Note: the PDK is modified. The flow below ran on IHP SG13G2 with a modified .lib file, in which the cells' delays, pin capacitances and power were randomly rescaled. The results are therefore not those of the original IHP SG13G2. The other PDK files (.lef, .gds, wire RC) are unchanged.

### config.mk
export PLATFORM = ihp-sg13g2
export DESIGN_NAME = aes_cmd_ctrl
export DESIGN_NICKNAME = d
export VERILOG_FILES = /design/src/rtl/aes_uart_pkg.sv /design/src/rtl/aes_blk_shreg.sv /design/src/rtl/aes_cmd_ctrl.sv
export SDC_FILE = /design/constraint.sdc
export NUM_CORES = 1
export LEC_CHECK = 0
export ABC_AREA = 0
export BUFFER_PORTS_ARGS = -buffer_cell sg13g2_buf_2
export CORE_ASPECT_RATIO = 1.5
export CORE_MARGIN = 18
export CORE_UTILIZATION = 50
export CTS_CLUSTER_SIZE = 5
export DETAILED_ROUTE_END_ITERATION = 16
export GPL_TIMING_DRIVEN = 1
export LIB_FILES = /design/modified/sg13g2_stdcell_typ_1p20V_25C.lib
export PLACE_DENSITY = 0.76
export SKIP_CTS_REPAIR_TIMING = 1
export SLEW_MARGIN = 20
export SYNTH_ARGS = -nofsm -noshare
export SYNTH_HDL_FRONTEND = slang
export SYNTH_SLANG_ARGS = --single-unit
### constraint.sdc
create_clock -name Clk -period 1.3 [get_ports Clk]
set_input_delay 0.325 -clock Clk [delete_from_list [all_inputs] [get_ports Clk]]
set_output_delay 0.325 -clock Clk [all_outputs]
set_load 0.05 [all_outputs]
### src/rtl/aes_uart_pkg.sv
// Shared definitions for the AES UART command controller: frame command
// codes, response status codes, controller states and counter widths.
package aes_uart_pkg;

    localparam int BLK_W           = 128;
    localparam int TIMEOUT_DEFAULT = 1_000_000;
    localparam int CNT_W           = $clog2(TIMEOUT_DEFAULT + 1);

    localparam logic [7:0] CMD_SET_KEY = 8'h00;
    localparam logic [7:0] CMD_ENC     = 8'h02;
    localparam logic [7:0] CMD_DEC     = 8'h03;

    localparam logic [7:0] ST_KEY_OK   = 8'h80;
    localparam logic [7:0] ST_ENC_OK   = 8'h82;
    localparam logic [7:0] ST_DEC_OK   = 8'h83;
    localparam logic [7:0] ST_NO_KEY   = 8'hE0;
    localparam logic [7:0] ST_BAD_CMD  = 8'hEE;
    localparam logic [7:0] ST_TIMEOUT  = 8'hEF;

    typedef enum logic [2:0] {
        S_IDLE      = 3'd0,
        S_RX_PAY    = 3'd1,
        S_CORE_GO   = 3'd2,
        S_CORE_WAIT = 3'd3,
        S_TX_STAT   = 3'd4,
        S_TX_DATA   = 3'd5
    } state_t;

    // True for the three command codes that carry a 16-byte payload.
    function automatic logic is_known_cmd(input logic [7:0] cmd);
        return (cmd == CMD_SET_KEY) || (cmd == CMD_ENC) || (cmd == CMD_DEC);
    endfunction

    // True for status codes that are followed by a 16-byte result block.
    function automatic logic has_result(input logic [7:0] stat);
        return (stat == ST_ENC_OK) || (stat == ST_DEC_OK);
    endfunction

endpackage

### src/rtl/aes_blk_shreg.sv
// 128-bit block register shared by RX assembly and TX serialization:
// parallel load from the core result, or byte shift toward the MSB end
// (new byte enters at the LSB end, outgoing byte leaves from the MSB end).
module aes_blk_shreg
    import aes_uart_pkg::*;
(
    input  logic             Clk,
    input  logic             Rst,
    input  logic             i_load,
    input  logic [BLK_W-1:0] i_load_data,
    input  logic             i_shift,
    input  logic [7:0]       i_shift_in,
    output logic [BLK_W-1:0] o_q
);

    logic [BLK_W-1:0] r_q;

    // Block storage: parallel load has priority over the byte shift.
    always_ff @(posedge Clk or negedge Rst) begin
        if (!Rst) begin
            r_q <= {BLK_W{1'b0}};
        end else if (i_load) begin
            r_q <= i_load_data;
        end else if (i_shift) begin
            r_q <= {r_q[BLK_W-9:0], i_shift_in};
        end else begin
            r_q <= r_q;
        end
    end

    assign o_q = r_q;

endmodule

### src/rtl/aes_cmd_ctrl.sv
// Host command framing controller: parses UART command frames, launches
// key load / encrypt / decrypt on the AES core and returns a status byte
// plus, for successful encrypt/decrypt, the 16-byte result.
module aes_cmd_ctrl
    import aes_uart_pkg::*;
#(
    parameter int DW             = BLK_W,
    parameter int TIMEOUT_CYCLES = TIMEOUT_DEFAULT
)(
    input  logic          Clk,
    input  logic          Rst,
    input  logic          i_RxDone,
    input  logic [7:0]    i_RxData,
    output logic          o_TxStart,
    output logic [7:0]    o_TxData,
    input  logic          i_TxReady,
    input  logic          i_TxDone,
    output logic          o_fKey,
    output logic          o_fEnc,
    output logic          o_fDec,
    output logic [DW-1:0] o_Key,
    output logic [DW-1:0] o_Data,
    input  logic          i_CoreDone,
    input  logic [DW-1:0] i_CoreData
);

    // Last count value before the idle window expires.
    localparam logic [CNT_W-1:0] TO_LAST = CNT_W'(TIMEOUT_CYCLES - 1);

    state_t           r_state, w_state_nxt;
    logic [7:0]       r_cmd, w_cmd_nxt;
    logic [7:0]       r_stat, w_stat_nxt;
    logic [3:0]       r_cnt, w_cnt_nxt;
    logic [CNT_W-1:0] r_to_cnt, w_to_nxt;
    logic             r_tx_busy, w_tx_busy_nxt;
    logic             r_key_valid, w_key_valid_nxt;
    logic             r_fkey, w_fkey_nxt;
    logic             r_fenc, w_fenc_nxt;
    logic             r_fdec, w_fdec_nxt;
    logic             r_txstart, w_txstart_nxt;
    logic [7:0]       r_txdata, w_txdata_nxt;
    logic [DW-1:0]    r_key, r_data;
    logic             w_key_load, w_data_load;
    logic             w_sh_load, w_sh_shift;
    logic [7:0]       w_sh_in;
    logic [DW-1:0]    w_sh_q;
    logic [DW-1:0]    w_shift_val;

    // Block as it will look once the byte currently on i_RxData is shifted in.
    assign w_shift_val = {w_sh_q[DW-9:0], i_RxData};

    aes_blk_shreg u_shreg (
        .Clk         (Clk),
        .Rst         (Rst),
        .i_load      (w_sh_load),
        .i_load_data (i_CoreData),
        .i_shift     (w_sh_shift),
        .i_shift_in  (w_sh_in),
        .o_q         (w_sh_q)
    );

    // State register.
    always_ff @(posedge Clk or negedge Rst) begin
        if (!Rst) begin
            r_state <= S_IDLE;
        end else begin
            r_state <= w_state_nxt;
        end
    end

    // Next-state, handshake and pulse decode; every output is registered below.
    always_comb begin
        w_state_nxt     = r_state;
        w_cmd_nxt       = r_cmd;
        w_stat_nxt      = r_stat;
        w_cnt_nxt       = r_cnt;
        w_to_nxt        = r_to_cnt;
        w_tx_busy_nxt   = r_tx_busy;
        w_key_valid_nxt = r_key_valid;
        w_fkey_nxt      = 1'b0;
        w_fenc_nxt      = 1'b0;
        w_fdec_nxt      = 1'b0;
        w_txstart_nxt   = 1'b0;
        w_txdata_nxt    = r_txdata;
        w_key_load      = 1'b0;
        w_data_load     = 1'b0;
        w_sh_load       = 1'b0;
        w_sh_shift      = 1'b0;
        w_sh_in         = i_RxData;
        case (r_state)
            S_IDLE: begin
                if (i_RxDone) begin
                    w_cmd_nxt = i_RxData;
                    w_cnt_nxt = 4'd0;
                    w_to_nxt  = {CNT_W{1'b0}};
                    if (is_known_cmd(i_RxData)) begin
                        w_state_nxt = S_RX_PAY;
                    end else begin
                        w_stat_nxt  = ST_BAD_CMD;
                        w_state_nxt = S_TX_STAT;
                    end
                end else begin
                    w_to_nxt = {CNT_W{1'b0}};
                end
            end
            S_RX_PAY: begin
                // A byte arriving in the expiry cycle wins over the timeout.
                if (i_RxDone) begin
                    w_sh_shift = 1'b1;
                    w_to_nxt   = {CNT_W{1'b0}};
                    if (r_cnt == 4'd15) begin
                        w_cnt_nxt   = 4'd0;
                        w_state_nxt = S_CORE_GO;
                        if (r_cmd == CMD_SET_KEY) begin
                            w_key_load = 1'b1;
                            w_fkey_nxt = 1'b1;
                        end else begin
                            w_data_load = 1'b1;
                            w_fenc_nxt  = r_key_valid && (r_cmd == CMD_ENC);
                            w_fdec_nxt  = r_key_valid && (r_cmd == CMD_DEC);
                        end
                    end else begin
                        w_cnt_nxt = r_cnt + 4'd1;
                    end
                end else if (r_to_cnt == TO_LAST) begin
                    w_to_nxt    = {CNT_W{1'b0}};
                    w_cnt_nxt   = 4'd0;
                    w_stat_nxt  = ST_TIMEOUT;
                    w_state_nxt = S_TX_STAT;
                end else begin
                    w_to_nxt = r_to_cnt + CNT_W'(1);
                end
            end
            S_CORE_GO: begin
                // The start pulse is visible during this cycle.
                if ((r_cmd != CMD_SET_KEY) && !r_key_valid) begin
                    w_stat_nxt  = ST_NO_KEY;
                    w_state_nxt = S_TX_STAT;
                end else begin
                    w_state_nxt = S_CORE_WAIT;
                end
            end
            S_CORE_WAIT: begin
                if (i_CoreDone) begin
                    w_sh_load   = 1'b1;
                    w_state_nxt = S_TX_STAT;
                    if (r_cmd == CMD_SET_KEY) begin
                        w_key_valid_nxt = 1'b1;
                        w_stat_nxt      = ST_KEY_OK;
                    end else if (r_cmd == CMD_ENC) begin
                        w_stat_nxt = ST_ENC_OK;
                    end else begin
                        w_stat_nxt = ST_DEC_OK;
                    end
                end else begin
                    w_state_nxt = S_CORE_WAIT;
                end
            end
            S_TX_STAT: begin
                if (!r_tx_busy) begin
                    if (i_TxReady) begin
                        w_txstart_nxt = 1'b1;
                        w_txdata_nxt  = r_stat;
                        w_tx_busy_nxt = 1'b1;
                    end else begin
                        w_tx_busy_nxt = 1'b0;
                    end
                end else if (i_TxDone) begin
                    w_tx_busy_nxt = 1'b0;
                    w_cnt_nxt     = 4'd0;
                    if (has_result(r_stat)) begin
                        w_state_nxt = S_TX_DATA;
                    end else begin
                        w_state_nxt = S_IDLE;
                    end
                end else begin
                    w_tx_busy_nxt = 1'b1;
                end
            end
            S_TX_DATA: begin
                if (!r_tx_busy) begin
                    if (i_TxReady) begin
                        w_txstart_nxt = 1'b1;
                        w_txdata_nxt  = w_sh_q[DW-1:DW-8];
                        w_sh_shift    = 1'b1;
                        w_sh_in       = 8'h00;
                        w_tx_busy_nxt = 1'b1;
                    end else begin
                        w_tx_busy_nxt = 1'b0;
                    end
                end else if (i_TxDone) begin
                    w_tx_busy_nxt = 1'b0;
                    if (r_cnt == 4'd15) begin
                        w_cnt_nxt   = 4'd0;
                        w_state_nxt = S_IDLE;
                    end else begin
                        w_cnt_nxt = r_cnt + 4'd1;
                    end
                end else begin
                    w_tx_busy_nxt = 1'b1;
                end
            end
            default: begin
                w_state_nxt   = S_IDLE;
                w_tx_busy_nxt = 1'b0;
            end
        endcase
    end

    // Frame bookkeeping, handshake flags and registered output pulses.
    always_ff @(posedge Clk or negedge Rst) begin
        if (!Rst) begin
            r_cmd       <= 8'h00;
            r_stat      <= 8'h00;
            r_cnt       <= 4'd0;
            r_to_cnt    <= {CNT_W{1'b0}};
            r_tx_busy   <= 1'b0;
            r_key_valid <= 1'b0;
            r_fkey      <= 1'b0;
            r_fenc      <= 1'b0;
            r_fdec      <= 1'b0;
            r_txstart   <= 1'b0;
            r_txdata    <= 8'h00;
        end else begin
            r_cmd       <= w_cmd_nxt;
            r_stat      <= w_stat_nxt;
            r_cnt       <= w_cnt_nxt;
            r_to_cnt    <= w_to_nxt;
            r_tx_busy   <= w_tx_busy_nxt;
            r_key_valid <= w_key_valid_nxt;
            r_fkey      <= w_fkey_nxt;
            r_fenc      <= w_fenc_nxt;
            r_fdec      <= w_fdec_nxt;
            r_txstart   <= w_txstart_nxt;
            r_txdata    <= w_txdata_nxt;
        end
    end

    // Key and operand holding registers, stable until the next complete frame.
    always_ff @(posedge Clk or negedge Rst) begin
        if (!Rst) begin
            r_key  <= {DW{1'b0}};
            r_data <= {DW{1'b0}};
        end else begin
            r_key  <= w_key_load  ? w_shift_val : r_key;
            r_data <= w_data_load ? w_shift_val : r_data;
        end
    end

    assign o_TxStart = r_txstart;
    assign o_TxData  = r_txdata;
    assign o_fKey    = r_fkey;
    assign o_fEnc    = r_fenc;
    assign o_fDec    = r_fdec;
    assign o_Key     = r_key;
    assign o_Data    = r_data;

endmodule

### ihp-sg13g2_excerpts/config.mk
# From ihp-sg13g2/config.mk (excerpt)
# A value set with ?= is a default, which the design's own settings replace.
export DONT_USE_CELLS += \
sg13g2_lgcp_1 \
sg13g2_sighold \
sg13g2_slgcp_1 \
sg13g2_dfrbp_2
export IO_PLACER_V ?= Metal2
export IO_PLACER_H ?= Metal3
export CORE_MARGIN ?= 17.5
export PLACE_DENSITY ?= 0.65
export MIN_ROUTING_LAYER    ?= Metal2
export MAX_ROUTING_LAYER    ?= Metal5
### ihp-sg13g2_excerpts/tech.lef
# From ihp-sg13g2/lef/sg13g2_tech.lef (excerpt)
LAYER Metal1
  TYPE ROUTING ;
  DIRECTION HORIZONTAL ;
  PITCH 0.42 ;
  WIDTH 0.16 ;
END Metal1
LAYER Metal2
  TYPE ROUTING ;
  DIRECTION VERTICAL ;
  PITCH 0.48 ;
  WIDTH 0.20 ;
END Metal2
LAYER Metal3
  TYPE ROUTING ;
  DIRECTION HORIZONTAL ;
  PITCH 0.42 ;
  WIDTH 0.20 ;
END Metal3
LAYER Metal4
  TYPE ROUTING ;
  DIRECTION VERTICAL ;
  PITCH 0.48 ;
  WIDTH 0.20 ;
END Metal4
LAYER Metal5
  TYPE ROUTING ;
  DIRECTION HORIZONTAL ;
  PITCH 0.42 ;
  WIDTH 0.20 ;
END Metal5
# From ihp-sg13g2/lef/sg13g2_stdcell.lef (excerpt)
SITE CoreSite
  CLASS CORE ;
  SIZE 0.48 BY 3.78 ;
END CoreSite
### ihp-sg13g2_excerpts/setRC.tcl
# From ihp-sg13g2/setRC.tcl (excerpt)
# kohm/um and pF/um, for estimates until the routed wires are extracted.
set_layer_rc -layer Metal2 -resistance 2.53519E-03 -capacitance 1.69121E-04
set_layer_rc -layer Metal3 -resistance 1.54329E-03 -capacitance 1.82832E-04
set_layer_rc -layer Metal4 -resistance 6.31424E-04 -capacitance 1.66454E-04
set_layer_rc -layer Metal5 -resistance 6.84051E-04 -capacitance 8.57431E-05
set_wire_rc -signal -resistance 2.07259E-03 -capacitance 1.73072E-04
set_wire_rc -clock -resistance 2.48603E-03 -capacitance 1.44812E-04
### ihp-sg13g2_excerpts/modified/cells.lib
/* modified .lib: these are not the original PDK's values */
/* An excerpt, not the whole library; the values are the modified ones that the flow read. It holds,
   for a selection of cell families, the type with the most total area after synthesis of run 1. It
   also covers part of the worst setup path after layout of run 1. Delay tables are given for some
   arcs of that path, cut to the rows and columns near its slews and loads. The other tables are
   samples, cut to their first index points. Other cells, attributes and tables are omitted. */
/* /design/modified/sg13g2_stdcell_typ_1p20V_25C.lib (modified) */
library (sg13g2_stdcell_typ_1p20V_25C) {
  delay_model : table_lookup;
  capacitive_load_unit (1,pf);
  leakage_power_unit : "1pW";
  time_unit : "1ns";
  voltage_unit : "1V";
  input_threshold_pct_fall : 50;
  input_threshold_pct_rise : 50;
  nom_voltage : 1.2;
  output_threshold_pct_fall : 50;
  output_threshold_pct_rise : 50;
  slew_lower_threshold_pct_fall : 20;
  slew_lower_threshold_pct_rise : 20;
  slew_upper_threshold_pct_fall : 80;
  slew_upper_threshold_pct_rise : 80;
  power_lut_template (POWER_7x7ds1) {
    variable_1 : input_transition_time;
    variable_2 : total_output_net_capacitance;
  }
  lu_table_template (TIMING_DELAY_7x7ds1) {
    variable_1 : input_net_transition;
    variable_2 : total_output_net_capacitance;
  }
  power_lut_template (passive_POWER_7x1ds1) {
    variable_1 : input_transition_time;
  }
  cell (sg13g2_a21oi_1) {
    area : 9.072;
    cell_leakage_power : 104.174;
    pin (Y) {
      direction : "output";
      function : "!((A1*A2)+B1)";
      timing () {
        related_pin : "A1";
        timing_sense : negative_unate;
        timing_type : combinational;
        cell_rise (TIMING_DELAY_7x7ds1) {
          index_1 ("0.0186, 0.0966");
          index_2 ("0.001, 0.0234");
          values ( \
            "0.0267388, 0.101861", \
            "0.0414092, 0.120362" \
          );
        }
      }
      internal_power () {
        related_pin : "B1";
        rise_power (POWER_7x7ds1) {
          index_1 ("0.0186, 0.0966");
          index_2 ("0.001, 0.0234");
          values ( \
            "0.00251345, 0.00301494", \
            "0.00244683, 0.00273601" \
          );
        }
      }
    }
    pin (A1) {
      direction : "input";
      capacitance : 0.00283308;
    }
    pin (A2) {
      direction : "input";
      capacitance : 0.00286652;
    }
    pin (B1) {
      direction : "input";
      capacitance : 0.00270559;
    }
  }
  cell (sg13g2_and2_1) {
    area : 9.072;
    cell_leakage_power : 85.3182;
    pin (X) {
      direction : "output";
      function : "(A*B)";
    }
    pin (A) {
      direction : "input";
      capacitance : 0.00287309;
    }
    pin (B) {
      direction : "input";
      capacitance : 0.00286582;
    }
  }
  cell (sg13g2_and4_1) {
    area : 14.5152;
    pin (X) {
      direction : "output";
      function : "(A*B*C*D)";
      timing () {
        related_pin : "B";
        timing_sense : positive_unate;
        timing_type : combinational;
        cell_rise (TIMING_DELAY_7x7ds1) {
          index_1 ("0.0186, 0.0966, 0.174");
          index_2 ("0.001, 0.0234, 0.039, 0.0648");
          values ( \
            "0.109721, 0.181285, 0.219956, 0.282429", \
            "0.13506, 0.206869, 0.245945, 0.308379", \
            "0.155282, 0.228347, 0.267583, 0.330152" \
          );
        }
      }
    }
    pin (A) {
      direction : "input";
      capacitance : 0.00267784;
    }
    pin (B) {
      direction : "input";
      capacitance : 0.00282024;
    }
    pin (C) {
      direction : "input";
      capacitance : 0.00281504;
    }
    pin (D) {
      direction : "input";
      capacitance : 0.00282404;
    }
  }
  cell (sg13g2_buf_1) {
    area : 7.2576;
    pin (X) {
      direction : "output";
      function : "A";
      timing () {
        related_pin : "A";
        timing_sense : positive_unate;
        timing_type : combinational;
        cell_fall (TIMING_DELAY_7x7ds1) {
          index_1 ("0.0186, 0.0966");
          index_2 ("0.001, 0.0234, 0.039");
          values ( \
            "0.0368888, 0.0755237, 0.0999418", \
            "0.0598369, 0.0994952, 0.123959" \
          );
        }
      }
    }
    pin (A) {
      direction : "input";
      capacitance : 0.00287451;
    }
  }
  cell (sg13g2_buf_2) {
    area : 9.072;
    cell_leakage_power : 165.206;
    pin (X) {
      direction : "output";
      function : "A";
    }
    pin (A) {
      direction : "input";
      capacitance : 0.00332646;
    }
  }
  cell (sg13g2_dfrbpq_1) {
    area : 48.9888;
    cell_leakage_power : 587.093;
    pin (Q) {
      direction : "output";
      function : "IQ";
      timing () {
        related_pin : "CLK";
        timing_sense : non_unate;
        timing_type : rising_edge;
        cell_rise (TIMING_DELAY_7x7ds1) {
          index_1 ("0.0186, 0.0966");
          index_2 ("0.0234, 0.039");
          values ( \
            "0.115209, 0.137733", \
            "0.135045, 0.15763" \
          );
        }
      }
    }
    pin (CLK) {
      direction : "input";
      capacitance : 0.00382216;
      internal_power () {
        rise_power (passive_POWER_7x1ds1) {
          index_1 ("0.0186, 0.0966");
          values ( \
            "0.0164597, 0.0158841" \
          );
        }
      }
    }
    pin (D) {
      direction : "input";
      capacitance : 0.00195908;
    }
    pin (RESET_B) {
      direction : "input";
      capacitance : 0.00701959;
    }
    ff (IQ,IQN) {
      clear : "RESET_B'";
      clocked_on : "CLK";
      next_state : "D";
    }
  }
  cell (sg13g2_inv_1) {
    area : 5.4432;
    cell_leakage_power : 66.7834;
    pin (Y) {
      direction : "output";
      function : "!(A)";
      timing () {
        related_pin : "A";
        timing_sense : negative_unate;
        timing_type : combinational;
        cell_rise (TIMING_DELAY_7x7ds1) {
          index_1 ("0.0186, 0.0966");
          index_2 ("0.001, 0.0234");
          values ( \
            "0.0111049, 0.0458443", \
            "0.02151, 0.0687847" \
          );
        }
      }
    }
    pin (A) {
      direction : "input";
      capacitance : 0.00364166;
    }
  }
  cell (sg13g2_mux2_1) {
    area : 18.144;
    cell_leakage_power : 172.437;
    pin (X) {
      direction : "output";
      function : "(!S*A0)+(S*A1)";
      timing () {
        related_pin : "A0";
        timing_sense : positive_unate;
        timing_type : combinational;
        cell_rise (TIMING_DELAY_7x7ds1) {
          index_1 ("0.0186, 0.0966, 0.174");
          index_2 ("0.001, 0.0234, 0.039");
          values ( \
            "0.0489904, 0.092782, 0.120308", \
            "0.0710123, 0.11501, 0.142596", \
            "0.0859981, 0.13055, 0.158224" \
          );
        }
      }
      internal_power () {
        related_pin : "S";
        rise_power (POWER_7x7ds1) {
          index_1 ("0.0186, 0.0966, 0.174");
          index_2 ("0.001, 0.0234");
          values ( \
            "0.0134336, 0.0139969", \
            "0.0132984, 0.0138332", \
            "0.0132523, 0.0136822" \
          );
        }
      }
    }
    pin (A0) {
      direction : "input";
      capacitance : 0.00311422;
    }
    pin (A1) {
      direction : "input";
      capacitance : 0.00323076;
    }
    pin (S) {
      direction : "input";
      capacitance : 0.00565635;
    }
  }
  cell (sg13g2_nand2_1) {
    area : 7.2576;
    cell_leakage_power : 103.182;
    pin (Y) {
      direction : "output";
      function : "!(A*B)";
      timing () {
        related_pin : "A";
        timing_sense : negative_unate;
        timing_type : combinational;
        cell_rise (TIMING_DELAY_7x7ds1) {
          index_1 ("0.0186, 0.0966, 0.174");
          index_2 ("0.001, 0.0234");
          values ( \
            "0.0127221, 0.0486418", \
            "0.0244751, 0.0725273", \
            "0.0303404, 0.0914525" \
          );
        }
      }
    }
    pin (A) {
      direction : "input";
      capacitance : 0.0041846;
    }
    pin (B) {
      direction : "input";
      capacitance : 0.00431827;
    }
  }
  cell (sg13g2_nor2_1) {
    area : 7.2576;
    cell_leakage_power : 49.7541;
    pin (Y) {
      direction : "output";
      function : "!(A+B)";
    }
    pin (A) {
      direction : "input";
      capacitance : 0.003588;
    }
    pin (B) {
      direction : "input";
      capacitance : 0.00344449;
    }
  }
  cell (sg13g2_nor2_2) {
    area : 10.8864;
    pin (Y) {
      direction : "output";
      function : "!(A+B)";
      timing () {
        related_pin : "B";
        timing_sense : negative_unate;
        timing_type : combinational;
        cell_fall (TIMING_DELAY_7x7ds1) {
          index_1 ("0.0186, 0.0966, 0.174");
          index_2 ("0.001, 0.0234");
          values ( \
            "0.0136324, 0.0328512", \
            "0.026657, 0.0600644", \
            "0.0335214, 0.0778762" \
          );
        }
      }
    }
    pin (A) {
      direction : "input";
      capacitance : 0.00684792;
    }
    pin (B) {
      direction : "input";
      capacitance : 0.0066131;
    }
  }
  cell (sg13g2_o21ai_1) {
    area : 9.072;
    cell_leakage_power : 126.64;
    pin (Y) {
      direction : "output";
      function : "!((A1+A2)*B1)";
      timing () {
        related_pin : "A2";
        timing_sense : negative_unate;
        timing_type : combinational;
        cell_fall (TIMING_DELAY_7x7ds1) {
          index_1 ("0.0186, 0.0966");
          index_2 ("0.001, 0.0234");
          values ( \
            "0.0310647, 0.105602", \
            "0.0494268, 0.133305" \
          );
        }
      }
    }
    pin (A1) {
      direction : "input";
      capacitance : 0.00485503;
    }
    pin (A2) {
      direction : "input";
      capacitance : 0.00481046;
    }
    pin (B1) {
      direction : "input";
      capacitance : 0.00462187;
    }
  }
  cell (sg13g2_or2_1) {
    area : 9.072;
    cell_leakage_power : 111.448;
    pin (X) {
      direction : "output";
      function : "(A+B)";
      timing () {
        related_pin : "A";
        timing_sense : positive_unate;
        timing_type : combinational;
        cell_rise (TIMING_DELAY_7x7ds1) {
          index_1 ("0.0186, 0.0966, 0.174");
          index_2 ("0.001, 0.0234, 0.039");
          values ( \
            "0.0310017, 0.0672876, 0.0911757", \
            "0.0514417, 0.0880154, 0.111933", \
            "0.0646234, 0.101675, 0.12557" \
          );
        }
      }
    }
    pin (A) {
      direction : "input";
      capacitance : 0.00330813;
    }
    pin (B) {
      direction : "input";
      capacitance : 0.00307814;
    }
  }
  cell (sg13g2_xnor2_1) {
    area : 14.5152;
    cell_leakage_power : 126.599;
    pin (Y) {
      direction : "output";
      function : "!(A^B)";
      timing () {
        related_pin : "A";
        timing_sense : non_unate;
        timing_type : combinational;
        cell_rise (TIMING_DELAY_7x7ds1) {
          index_1 ("0.0186, 0.0966, 0.174");
          index_2 ("0.001, 0.0234, 0.039");
          values ( \
            "0.0364454, 0.124898, 0.185152", \
            "0.0548983, 0.146451, 0.206949", \
            "0.0663616, 0.165066, 0.226087" \
          );
        }
      }
    }
    pin (A) {
      direction : "input";
      capacitance : 0.00668993;
    }
    pin (B) {
      direction : "input";
      capacitance : 0.00605509;
    }
  }
}
The following results are with the modified .lib, not the original.
=== Use of the excerpt's cells after synthesis of run 1 ===
{| class="wikitable"
|+ Instances and area
! library cell !! count !! area of all instances (um^2)
|-
| dfrbpq_1 || 438 || 21457.1
|-
| mux2_1 || 270 || 4898.9
|-
| a21oi_1 || 278 || 2522.0
|-
| and2_1 || 138 || 1251.9
|-
| nor2_1 || 153 || 1110.4
|-
| o21ai_1 || 50 || 453.6
|-
| buf_2 || 47 || 426.4
|-
| buf_1 || 53 || 384.7
|-
| nand2_1 || 34 || 246.8
|-
| inv_1 || 15 || 81.6
|-
| and4_1 || 4 || 58.1
|-
| or2_1 || 6 || 54.4
|-
| nor2_2 || 2 || 21.8
|-
| xnor2_1 || 1 || 14.5
|-
| other types (17) || 72 || 807.3
|-
| total || 1561 || 33789.4
|}

=== Cell delays on the worst setup path of the routed design of run 1 ===
With extracted wires. A load is pins plus wire; the timer also models wire resistance, so a delay can differ from the table's value at that load.

* Path kind: reg-to-reg
* Launch clock arrival: 0.2327 ns

{| class="wikitable"
|+ Arcs
! library cell !! pins !! transitions !! wire delay to the input (ns) !! slew at the input (ns) !! load (pF) !! cell delay (ns) !! output arrival (ns)
|-
| dfrbpq_1 || CLK to Q || rise to rise || 0.0000 || 0.0153 || 0.0346 || 0.1302 || 0.3629
|-
| and4_1 || B to X || rise to rise || 0.0004 || 0.0757 || 0.0119 || 0.1632 || 0.5264
|-
| and3_1 || C to X || rise to rise || 0.0002 || 0.0614 || 0.0271 || 0.1762 || 0.7028
|-
| and4_1 || B to X || rise to rise || 0.0000 || 0.1040 || 0.0302 || 0.2257 || 0.9285
|-
| nor2_2 || B to Y || rise to fall || 0.0005 || 0.1198 || 0.0180 || 0.0564 || 0.9855
|-
| buf_1 || A to X || fall to fall || 0.0001 || 0.0391 || 0.0309 || 0.0934 || 1.0790
|-
| buf_1 || A to X || fall to fall || 0.0005 || 0.0711 || 0.0143 || 0.0757 || 1.1551
|-
| a21oi_1 || A1 to Y || fall to rise || 0.0001 || 0.0375 || 0.0095 || 0.0592 || 1.2144
|-
| o21ai_1 || A2 to Y || rise to fall || 0.0001 || 0.0632 || 0.0030 || 0.0485 || 1.2631
|}

* Data arrival time: 1.2631 ns
* Data required time: 1.4715 ns
* Slack: 0.2084 ns

The following results are with the modified .lib, not the original.
==> run metrics, run 1 <==
simple-gate share of the synthesized area roughly 9.8%; CP max stage cell and4_1; Mapped Avg Cell Area 21.6 µm²; CTS tree built; achievable frequency just over 900 MHz; CP max stage delay 230 ps; H-tree levels 4; Pwr Density 1180 nW/µm²; DRC viols 0; mux contribution to synthesized area 14.5%; Finished Core Util 66.2%; worst path buffer plus inverter count 2; largest family of logic cells by synthesized area multiplexers; reg2reg end r_to_cnt[17]$_DFFE_PN0P_; root buf cell buf_16; vias per cell about 6.3; Seq/Total Area, Yosys a little under two thirds; XOR/XNOR Fraction of Synth Area 0.0859%; total of max-cap violations 0; CP Class reg -> reg; Least-Margin Pin Slew 291 ps; GRT Max-Usage Layer Metal2; Top delay family on crit path simple AND/OR/NAND/NOR gates; clock share of power between 30% and 40%; NetSw 8.06 mW; Post-synth top flop dfrbpq_1; Worst VDD drop 10300 µV; height of the die 354 µm; wire length of the first global-routing pass about 120000 µm; Multi-input gate area 11300 µm²; Initial Utilization 50.9%; Max Root-Sink Buffers 3; remaining antenna violation count 0; IO Pins slightly above 400; clock-pin slew on the worst setup and hold paths roughly 20 ps; n_diodes 0; critical path cell sequence and4_1 > and3_1 > and4_1 > nor2_2 > buf_1 > buf_1 > a21oi_1 > o21ai_1; Metal4 Track Usage GR less than 1%; syn nets 1703; unrepaired setup endpoints after global routing no; endpoints failing hold 0; Metal3 global-route usage 19.5%; core footprint between 60000 and 70000 µm²; synth unique cells 31; Area Growth Syn to Fin 30.1%; gate count after technology mapping 1561; Worst Clk Skew 17.6 ps; Slew headroom 88.4%; aggregate routed wire length 79900 µm; Yosys warnings 1; Die Width 248 µm; combinational power share 4.3%; hold_sp r_cmd[1]$_DFFE_PN0P_; TritonCTS Buffers 105; register area 21500 µm²; Period minus WS final 1090 ps; internal cell power 43.7 mW; initial DRC count 718; #FFs+latches synth 438; drt wl/cell 35.8 µm; LEAKAGE between 1500 and 2000 nW; Rows 83; final worst path period share 84.0%; class of the most critical hold timing path reg -> reg; final setup TNS 0 ps; max-fanout violation count 1; R2R Setup Slk 210 ps; fraction of layout cells with a size suffix above 1 26.6%; Tapcells 0; worst r2r src r_to_cnt[0]$_DFFE_PN0P_; antenna violations before repair 0; Clock Latency Late Sink about 240 ps; die area 88000 µm²; violated checks fanout limit; Metal2 Usage GRT 28.2%; largest net degree at the start of global routing 17; First-pass DRT Iterations 5; reg2reg path depth 8; Synth Cell Area 33800 µm²; Sink Count between 400 and 500; PortBufs between 400 and 500; fill count 2880; number of global-route vias before repair 15000; RD Place Congestion 0.597; nets 2369; Req. time, crit path 1470 ps; CP arrival approximately 1300 ps; Flop pwr share 58.5%; status finished with violations; startpoint types flop; switching part of the total 15.6%; Final Max Tran Viols 0; type of element capturing the critical path flop; crit-path max FO 7; grt ovf 0; Vias 14200; Worst Hold End o_fKey$_DFF_PN0_; compound-gate portion of the synthesized area a little under a tenth; Tot GR Track Use 11.7%; Worst Hold Depth 1; Final setup viols 0; dpl hpwl 61800 µm
cell usage after synthesis (all sizes together) (3+ instances only):
library cell,number,area (µm²)
a21o,4,50.8
a21oi,278,2520
a22oi,4,43.4
and2,138,1250
and3,3,38.1
and4,4,58.1
buf,108,936
dfrbpq,438,21500
inv,15,81.6
mux2,270,4900
nand2,34,247
nand2b,9,81.6
nand3,17,154
nand4,4,43.5
nor2,155,1130
nor2b,5,45.4
nor3,5,59.9
nor4,5,54.4
o21ai,50,454
or2,6,54.4
or4,3,43.5
registers in the layout (all words and copies together) (netlist names):
| name | flops |
|---|---|
| o_Data | 128 |
| o_Key | 128 |
| u_shreg.o_q | 128 |
| r_to_cnt | 20 |
| o_TxData | 8 |
| r_cmd | 8 |
| r_stat | 5 |
| r_cnt | 4 |
| r_state | 3 |
| o_TxStart | 1 |
| o_fDec | 1 |
| o_fEnc | 1 |
| o_fKey | 1 |
| r_key_valid | 1 |
| r_tx_busy | 1 |
stage by stage:
step / area (µm²) / hold WS (ps) / setup WS, ps / cells / power (mW)
floorplan: 33800 / 140 / 169 / 1561 / 31.4
global placement: 38800 / 150 / 108 / 2120 / 32.5
detailed placement: 38800 / 151 / 97.8 / 2120 / 32.6
CTS: 43900 / 86.1 / 221 / 2234 / 51.8
global route: 43900 / 133 / 142 / 2234 / 52.7
finish: 43900 / 153 / 208 / 2234 / 51.8
metal layers:
layer   wire length, µm  part of all wire, %  up-vias
Metal1                -                    -     7109
Metal2            40500                   51     6742
Metal3            37600                   47      311
Metal4             1800                  2.3        0
Metal5                0                    0        -
area by class of cell:
cell class                 instances  share of cell area [%]
timing repair buffer             667                    13.6
sequential                       438                    48.8
multi-input combinational       1000                    25.7
clock inverter                     1                  0.0165
clock buffer                     113                    11.7
inverter                          15                   0.186
power groups by stage:
stage	clock [mW]	sequential, mW	combinational [mW]
floorplan	0	30.1	1.36
detailed placement	0	30.4	2.19
CTS	19.3	30.3	2.23
global placement	0	30.4	2.11
finish	19.2	30.3	2.24
global route	19.8	30.4	2.45
logic make-up after synthesis:
logic type,after synthesis
AOI/OAI and AO/OA,337
xor gates and xnor gates,2
buffers and inverters,123
DFF,438
muxes,270
and+or+nand+nor,391
worst max path at each step:
| stage | endpoint | slack (ps) | start | depth (start not counted) |
|---|---|---|---|---|
| 2_1_floorplan | o_Key[34]$_DFFE_PN0P_ | 170 | i_RxDone | 8 |
| 3_3_place_gp | u_shreg.o_q[12]$_DFFE_PN0P_ | 110 | i_CoreDone | 9 |
| 3_5_place_dp | o_Data[85]$_DFFE_PN0P_ | 100 | i_RxDone | 9 |
| 4_1_cts | r_stat[3]$_DFFE_PN0P_ | 220 | r_to_cnt[0]$_DFFE_PN0P_ | 6 |
| 5_1_grt | r_to_cnt[17]$_DFFE_PN0P_ | 140 | r_to_cnt[0]$_DFFE_PN0P_ | 8 |
| 6_report | r_to_cnt[17]$_DFFE_PN0P_ | 210 | r_to_cnt[0]$_DFFE_PN0P_ | 8 |
cell usage in the layout, fill, tap and decap left out, types with 11 or more instances in the layout:
master and n:
mux2_1 270, buf_8 11, and2_1 138, nand2_1 34, dfrbpq_1 438, buf_2 447, a21oi_1 278, nand3_1 17
o21ai_1 50, buf_16 113, inv_1 15, buf_1 191, buf_4 18, nor2_1 153
(Power assumes the default switching activity.)
==> run 2, diff against run 1 <==
--- a/config.mk
+++ b/config.mk
@@ -5,7 +5,7 @@
 export SDC_FILE = /design/constraint.sdc
 export NUM_CORES = 1
 export LEC_CHECK = 0
-export ABC_AREA = 0
+export ABC_AREA = 1
 export BUFFER_PORTS_ARGS = -buffer_cell sg13g2_buf_2
 export CORE_ASPECT_RATIO = 1.5
 export CORE_MARGIN = 18
@@ -14,7 +14,7 @@
 export DETAILED_ROUTE_END_ITERATION = 16
 export GPL_TIMING_DRIVEN = 1
 export LIB_FILES = /design/modified/sg13g2_stdcell_typ_1p20V_25C.lib
-export PLACE_DENSITY = 0.76
+export PLACE_DENSITY = 0.79
 export SKIP_CTS_REPAIR_TIMING = 1
 export SLEW_MARGIN = 20
 export SYNTH_ARGS = -nofsm -noshare
==> constraint.sdc (replaced) <==
create_clock -name Clk -period 1 [get_ports Clk]
set_input_delay 0.25 -clock Clk [delete_from_list [all_inputs] [get_ports Clk]]
set_output_delay 0.25 -clock Clk [all_outputs]
set_load 0.05 [all_outputs]
The following results are with the modified .lib, not the original.
==> run 2 against run 1 <==
Effect of this change: the flow still finishes with violations (fanout limit); critical path type unchanged; worst setup slack got worse by 180 ps; non-clock buffer count rose by 71; global-route usage rose by 0.82 points; highest routed layer is now Metal5; total power rose by 55%; critical path depth rose by 4; sequential share of layout area fell by 0.80 points; largest cell class unchanged; largest power group unchanged.
==> run metrics, run 2 <==
max-fanout violation count 1 (unchanged); Req. time, crit path 1160 ps (was 1470 ps); Top delay family on crit path simple AND/OR/NAND/NOR gates (unchanged); Slew headroom 91.5% (was 88.4%); CP Class reg -> reg (unchanged); status finished with violations (unchanged); die area 88700 µm² (was 88000 µm²); synth unique cells 24 (was 31); Tapcells 0 (unchanged); Post-synth top cells dfrbpq_1, nand2_1, a21oi_1, nor2_1, o21ai_1 (was dfrbpq_1, a21oi_1, mux2_1, nor2_1, and2_1); cell taking the most area after synthesis dfrbpq_1 (unchanged); #FFs+latches synth 438 (unchanged); Sink Count 438 (unchanged); LEAKAGE 1640 nW (was 1580 nW); Max Root-Sink Buffers 3 (unchanged); top cells by area, synth dfrbpq_1, a21oi_1, o21ai_1, nand2_1, nor2_1 (was dfrbpq_1, mux2_1, a21oi_1, and2_1, nor2_1); leading cell type in the layout, fill and taps excluded buf_2 (unchanged); H-tree levels 4 (unchanged); Final setup viols 0 (unchanged); initial DRC count 1213 (was 718); n_diodes 0 (unchanged); Layout Cell Area excl Fill 44700 µm² (was 43900 µm²); Period minus WS final 971 ps (was 1090 ps); height of the die 356 µm (was 354 µm); Pwr Density 1800 nW/µm² (was 1180 nW/µm²); CP max stage delay 100 ps (was 230 ps); wire length of the first global-routing pass 128000 µm (was 118000 µm); pre-CTS setup slack -70.6 ps (was 97.8 ps); Post-synth top flop dfrbpq_1 (unchanged); Seq/Total Area, Yosys 62.9% (was 63.5%); largest net degree at the start of global routing 17 (unchanged); Vias 16900 (was 14200); fraction of layout cells with a size suffix above 1 25.2% (was 26.6%); syn nets 2112 (was 1703); Least-Margin Pin Slew 213 ps (was 291 ps); fill count 2955 (was 2880); Die Width 249 µm (was 248 µm); First-pass DRT Iterations 5 (unchanged); worst path buffer plus inverter count 6 (was 2); root buf cell buf_16 (unchanged); TritonCTS Buffers 105 (unchanged); vias per cell 6.25 (was 6.34); class of the most critical hold timing path in -> reg (was reg -> reg); Synth Cell Area 34100 µm² (was 33800 µm²); antenna violations before repair 0 (unchanged); clock-pin slew on the worst setup and hold paths 20 ps (about the same); Final Max Tran Viols 0 (unchanged); achievable frequency 1030 MHz (was 916 MHz); final setup TNS 0 ps (unchanged); dpl hpwl 66200 µm (was 61800 µm); IO Pins 410 (unchanged); area share of the largest cell type after synthesis 62.9% (was 63.5%); total power 80.3 mW (was 51.8 mW); drt wl/cell 31.9 µm (was 35.8 µm); CP max stage cell dfrbpq_2 (was and4_1); PnR worst setup slack 28.7 ps (was 208 ps); violated checks fanout limit (unchanged); Post-DP Area 39400 µm² (was 38800 µm²); Initial Utilization 50.5% (was 50.9%); remaining antenna violation count 0 (unchanged); nets 2836 (was 2369); type of element capturing the critical path flop (unchanged); CP arrival 1140 ps (was 1260 ps); startpoint types flop (unchanged); Worst VDD drop 51800 µV (was 10300 µV); Tot GR Track Use 12.5% (was 11.7%); aggregate routed wire length 86100 µm (was 79900 µm); Worst Clk Skew 16.3 ps (was 17.6 ps); Multi-input gate area 10100 µm² (was 11300 µm²); RD Place Congestion 0.593 (was 0.597); critical path cell sequence nor2_2 > inv_2 > nor2_2 > nand2_2 > nor3_2 > nand3_1 > buf_4 > buf_8 > buf_8 > buf_2 > buf_4 > o21ai_1 (was and4_1 > and3_1 > and4_1 > nor2_2 > buf_1 > buf_1 > a21oi_1 > o21ai_1); total of max-cap violations 0 (unchanged); PortBufs 409 (unchanged); DRC viols 0 (unchanged); Area Growth Syn to Fin 30.9% (was 30.1%); crit-path max FO 8 (was 7); core footprint 67500 µm² (was 66400 µm²); gate count after technology mapping 1970 (was 1561); Rows 84 (was 83); most numerous cell in the Yosys netlist dfrbpq_1 (unchanged); Mapped Avg Cell Area 17.3 µm² (was 21.6 µm²); Yosys warnings 1 (unchanged); number of global-route vias before repair 16900 (was 15000); CTS tree built (unchanged); endpoints failing hold 0 (unchanged); commonest cells after routing, fill and taps aside buf_2, dfrbpq_1, nand2_1 (was buf_2, dfrbpq_1, a21oi_1); grt ovf 0 (unchanged); Clock Latency Late Sink 240 ps (about the same); final worst path period share 97.1% (was 84.0%); register area 21500 µm² (about the same)
## run 2: worst paths after layout
check	startpoint	to	slack [ps]	cells after the start
max	r_state[2]$_DFFE_PN0P_	o_Key[52]$_DFFE_PN0P_	30	12
min reg2reg	r_cnt[2]$_DFFE_PN0P_	r_cnt[2]$_DFFE_PN0P_	150	2
max in group asynchronous	Rst	o_Key[115]$_DFFE_PN0P_	380	5
max reg2reg	r_state[2]$_DFFE_PN0P_	o_Key[52]$_DFFE_PN0P_	30	12
min in group asynchronous	Rst	o_Key[60]$_DFFE_PN0P_	300	2
min	i_TxReady	o_TxStart$_DFF_PN0_	120	3
## run 2: layout make-up
| type | count | share of cell area (%) |
|---|---|---|
| inverters | 190 | 2.32 |
| multi-input cells | 1221 | 22.6 |
| clock inverters | 1 | 0.0162 |
| flip-flops and latches | 438 | 48.0 |
| clock buffers | 113 | 11.5 |
| repair buffers | 738 | 15.5 |
## run 2: per-stage QoR
step                      hold WS [ps]  std cells  util, %
after floorplan                    133       1970        -
after global placement             137       2576     58.3
after detailed placement           148       2579     58.4
after CTS                         49.3       2693     66.0
after global routing              47.6       2701     66.2
final                              123       2701     66.2
## run 2: cells by family after synthesis
kind of cell | share of synthesized area (%)
compound gates | 15.3
simple gates | 14.2
flops | 62.9
buf+inv | 7.53
xor+xnor | 0.0425
## run 2: layer usage
metal	wire length [µm]	GRT usage, %	share of wire, %	vias up
Metal3	40000	20.5	46	633
Metal4	3710	0.358	4.3	14
Metal5	105	0	0.12	-
Metal2	42300	30.2	49	7970
Metal1	-	-	-	8262
## run 2: worst reg2reg max path: stages (launching register included)
cell and delay [ps]:
dfrbpq_2 100, nor2_2 70, inv_2 30, nor2_2 70
nand2_2 40, nor3_2 100, nand3_1 80, buf_4 70
buf_8 70, buf_8 70, buf_2 60, buf_4 70
o21ai_1 80
## run 2: power by group
group / switching, mW / internal [mW]
logic: 7.98 / 4.09
clock network: 7.82 / 17.2
registers: 1.38 / 41.7
==> run 3, diff against run 2 <==
==> constraint.sdc (replaced) <==
create_clock -name Clk -period 1.2 [get_ports Clk]
set_input_delay 0.3 -clock Clk [delete_from_list [all_inputs] [get_ports Clk]]
set_output_delay 0.3 -clock Clk [all_outputs]
set_load 0.05 [all_outputs]
The following results are with the modified .lib, not the original.
==> run 3 against run 2 <==
Effect of this change: via count is 2.3% lower; the run still ends with fanout limit unresolved; sequential power shrank 16%; hold slack better by 26 ps; sequential share of layout area increased by 0.67 points; wire length fell by 3.0%; critical path type unchanged.
==> run metrics, run 3 (synthesis gave the netlist of run 2 again) <==
Tot GR Track Use 12.1% (was 12.5%); grt ovf 0 (unchanged); Period minus WS final 1070 ps (was 971 ps); status finished with violations (unchanged); Metal3 Wirelength 39300 µm (was 40000 µm); dpl hpwl 65200 µm (was 66200 µm); largest net degree at the start of global routing 17 (unchanged); crit-path max FO 8 (unchanged); Most common cell on crit path nor2_1; RD Place Congestion 0.593 (about the same); total power 66.6 mW (was 80.3 mW); vias per cell 6.16 (was 6.25); Initial Utilization 50.5% (unchanged); Slew headroom 91.5% (about the same); Placed Cells 2561 (was 2579); CP max stage cell nor2_1 (was dfrbpq_2); H-tree levels 4 (unchanged); n_diodes 0 (unchanged); total of max-cap violations 0 (unchanged); TritonCTS Buffers 105 (unchanged); Worst Clk Skew 16.7 ps (was 16.3 ps); wire length of the first global-routing pass 124000 µm (was 128000 µm); commonest cells after routing, fill and taps aside buf_2, dfrbpq_1, nand2_1 (unchanged); die area 88700 µm² (unchanged); Top delay family on crit path simple AND/OR/NAND/NOR gates (unchanged); final worst path period share 89.3% (was 97.1%); Final Max Tran Viols 0 (unchanged); Area Growth Syn to Fin 29.1% (was 30.9%); leading cell type in the layout, fill and taps excluded buf_2 (unchanged); final setup TNS 0 ps (unchanged); violated checks fanout limit (unchanged); DRC viols 0 (unchanged); fill count 3086 (was 2955); core footprint 67500 µm² (unchanged); Layout Cell Area excl Fill 44100 µm² (was 44700 µm²); WL Metal4 2620 µm (was 3710 µm); PortBufs 409 (unchanged); Routed Metal2 length 41600 µm (was 42300 µm); worst path buffer plus inverter count 5 (was 6); initial DRC count 1009 (was 1213); First-pass DRT Iterations 5 (unchanged); max-fanout violation count 1 (unchanged); drt wl/cell 31.2 µm (was 31.9 µm); CP Class reg -> reg (unchanged); Max Root-Sink Buffers 3 (unchanged); unrepaired setup endpoints after global routing no; Least-Margin Pin Slew 213 ps (about the same); Worst VDD drop 36900 µV (was 51800 µV); Post-DP Area 38900 µm² (was 39400 µm²); aggregate routed wire length 83500 µm (was 86100 µm); height of the die 356 µm (unchanged); Die Width 249 µm (unchanged); endpoints failing hold 0 (unchanged); CTS tree built (unchanged); clock-pin slew on the worst setup and hold paths 20 ps (about the same); type of element capturing the critical path flop (unchanged); class of the most critical hold timing path reg -> reg (was in -> reg); startpoint types flop (unchanged); Finished Core Util 65.3% (was 66.2%); number of global-route vias before repair 16500 (was 16900); Rows 84 (unchanged); Final setup viols 0 (unchanged); Sink Count 438 (unchanged); Finished Layout Cells 2675 (was 2701); remaining antenna violation count 0 (unchanged); CP max stage delay 120 ps (was 100 ps); nets 2810 (was 2836); Pwr Density 1510 nW/µm² (was 1800 nW/µm²); Vias 16500 (was 16900); IO Pins 410 (unchanged); Tapcells 0 (unchanged); Clock Latency Late Sink 250 ps (was 240 ps); antenna violations before repair 0 (unchanged); Req. time, crit path 1380 ps (was 1160 ps); CP arrival 1250 ps (was 1140 ps); root buf cell buf_16 (unchanged); achievable frequency 934 MHz (was 1030 MHz); fraction of layout cells with a size suffix above 1 22.8% (was 25.2%); critical path cell sequence inv_1 > nor2_1 > nand2_1 > nor2_1 > a21oi_1 > nand2_1 > buf_4 > buf_2 > buf_4 > buf_1 > nor2_1 > a21oi_1 (was nor2_2 > inv_2 > nor2_2 > nand2_2 > nor3_2 > nand3_1 > buf_4 > buf_8 > buf_8 > buf_2 > buf_4 > o21ai_1); LEAKAGE 1640 nW (about the same)
-- run 3: cell types whose count changed in the layout (fill, tap and decap cells not counted), sizes merged --
cell,delta
buf,-26
-- run 3: metal layers --
| layer | part of all wire (%) | global-route usage [%] | up-vias |
|---|---|---|---|
| Metal1 | - | - | 8202 |
| Metal2 | 50 | 28.9 | 7808 |
| Metal3 | 47 | 20.1 | 474 |
| Metal4 | 3.1 | 0.285 | 4 |
| Metal5 | 0.036 | 0.0118 | - |
-- run 3: worst paths after layout --
kind                                        start                      endpoint  slack, ps  depth (start not counted)
hold / removal               r_cnt[2]$_DFFE_PN0P_          r_cnt[2]$_DFFE_PN0P_        150                          2
hold reg to reg              r_cnt[2]$_DFFE_PN0P_          r_cnt[2]$_DFFE_PN0P_        150                          2
max in group asynchronous                     Rst   u_shreg.o_q[42]$_DFFE_PN0P_        520                          3
setup / recovery           r_state[1]$_DFFE_PN0P_  u_shreg.o_q[115]$_DFFE_PN0P_        130                         12
min in group asynchronous                     Rst   u_shreg.o_q[33]$_DFFE_PN0P_        370                          2
setup reg to reg           r_state[1]$_DFFE_PN0P_  u_shreg.o_q[115]$_DFFE_PN0P_        130                         12
-- run 3: area by class of cell --
type / instances / area (µm²) / share of cell area (%)
Multi-Input combinational cell: 1221 / 10100 / 22.9
Clock inverter: 1 / 7.26 / 0.0165
Clock buffer: 113 / 5130 / 11.6
Sequential cell: 438 / 21500 / 48.7
Timing Repair Buffer: 712 / 6340 / 14.4
Inverter: 190 / 1040 / 2.35
-- run 3: tightest hold or removal path, cell delays in order, from the launching register on --
cell      delay [ps]
dfrbpq_1          90
a21oi_1           20
a21oi_1           20
-- run 3: report_power, final --
group / internal [mW] / switching (mW)
sequential: 34.8 / 1.18
clock: 14.4 / 6.53
combinational: 3.23 / 6.51
total: 52.4 / 14.2
-- run 3: stage by stage --
stage / hold WS [ps] / setup slack (ps)
finish: 148 / 129
detailed placement: 147 / 108
global placement: 137 / 152
global route: 91.9 / 67.8
floorplan: 133 / 355
CTS: 126 / 139
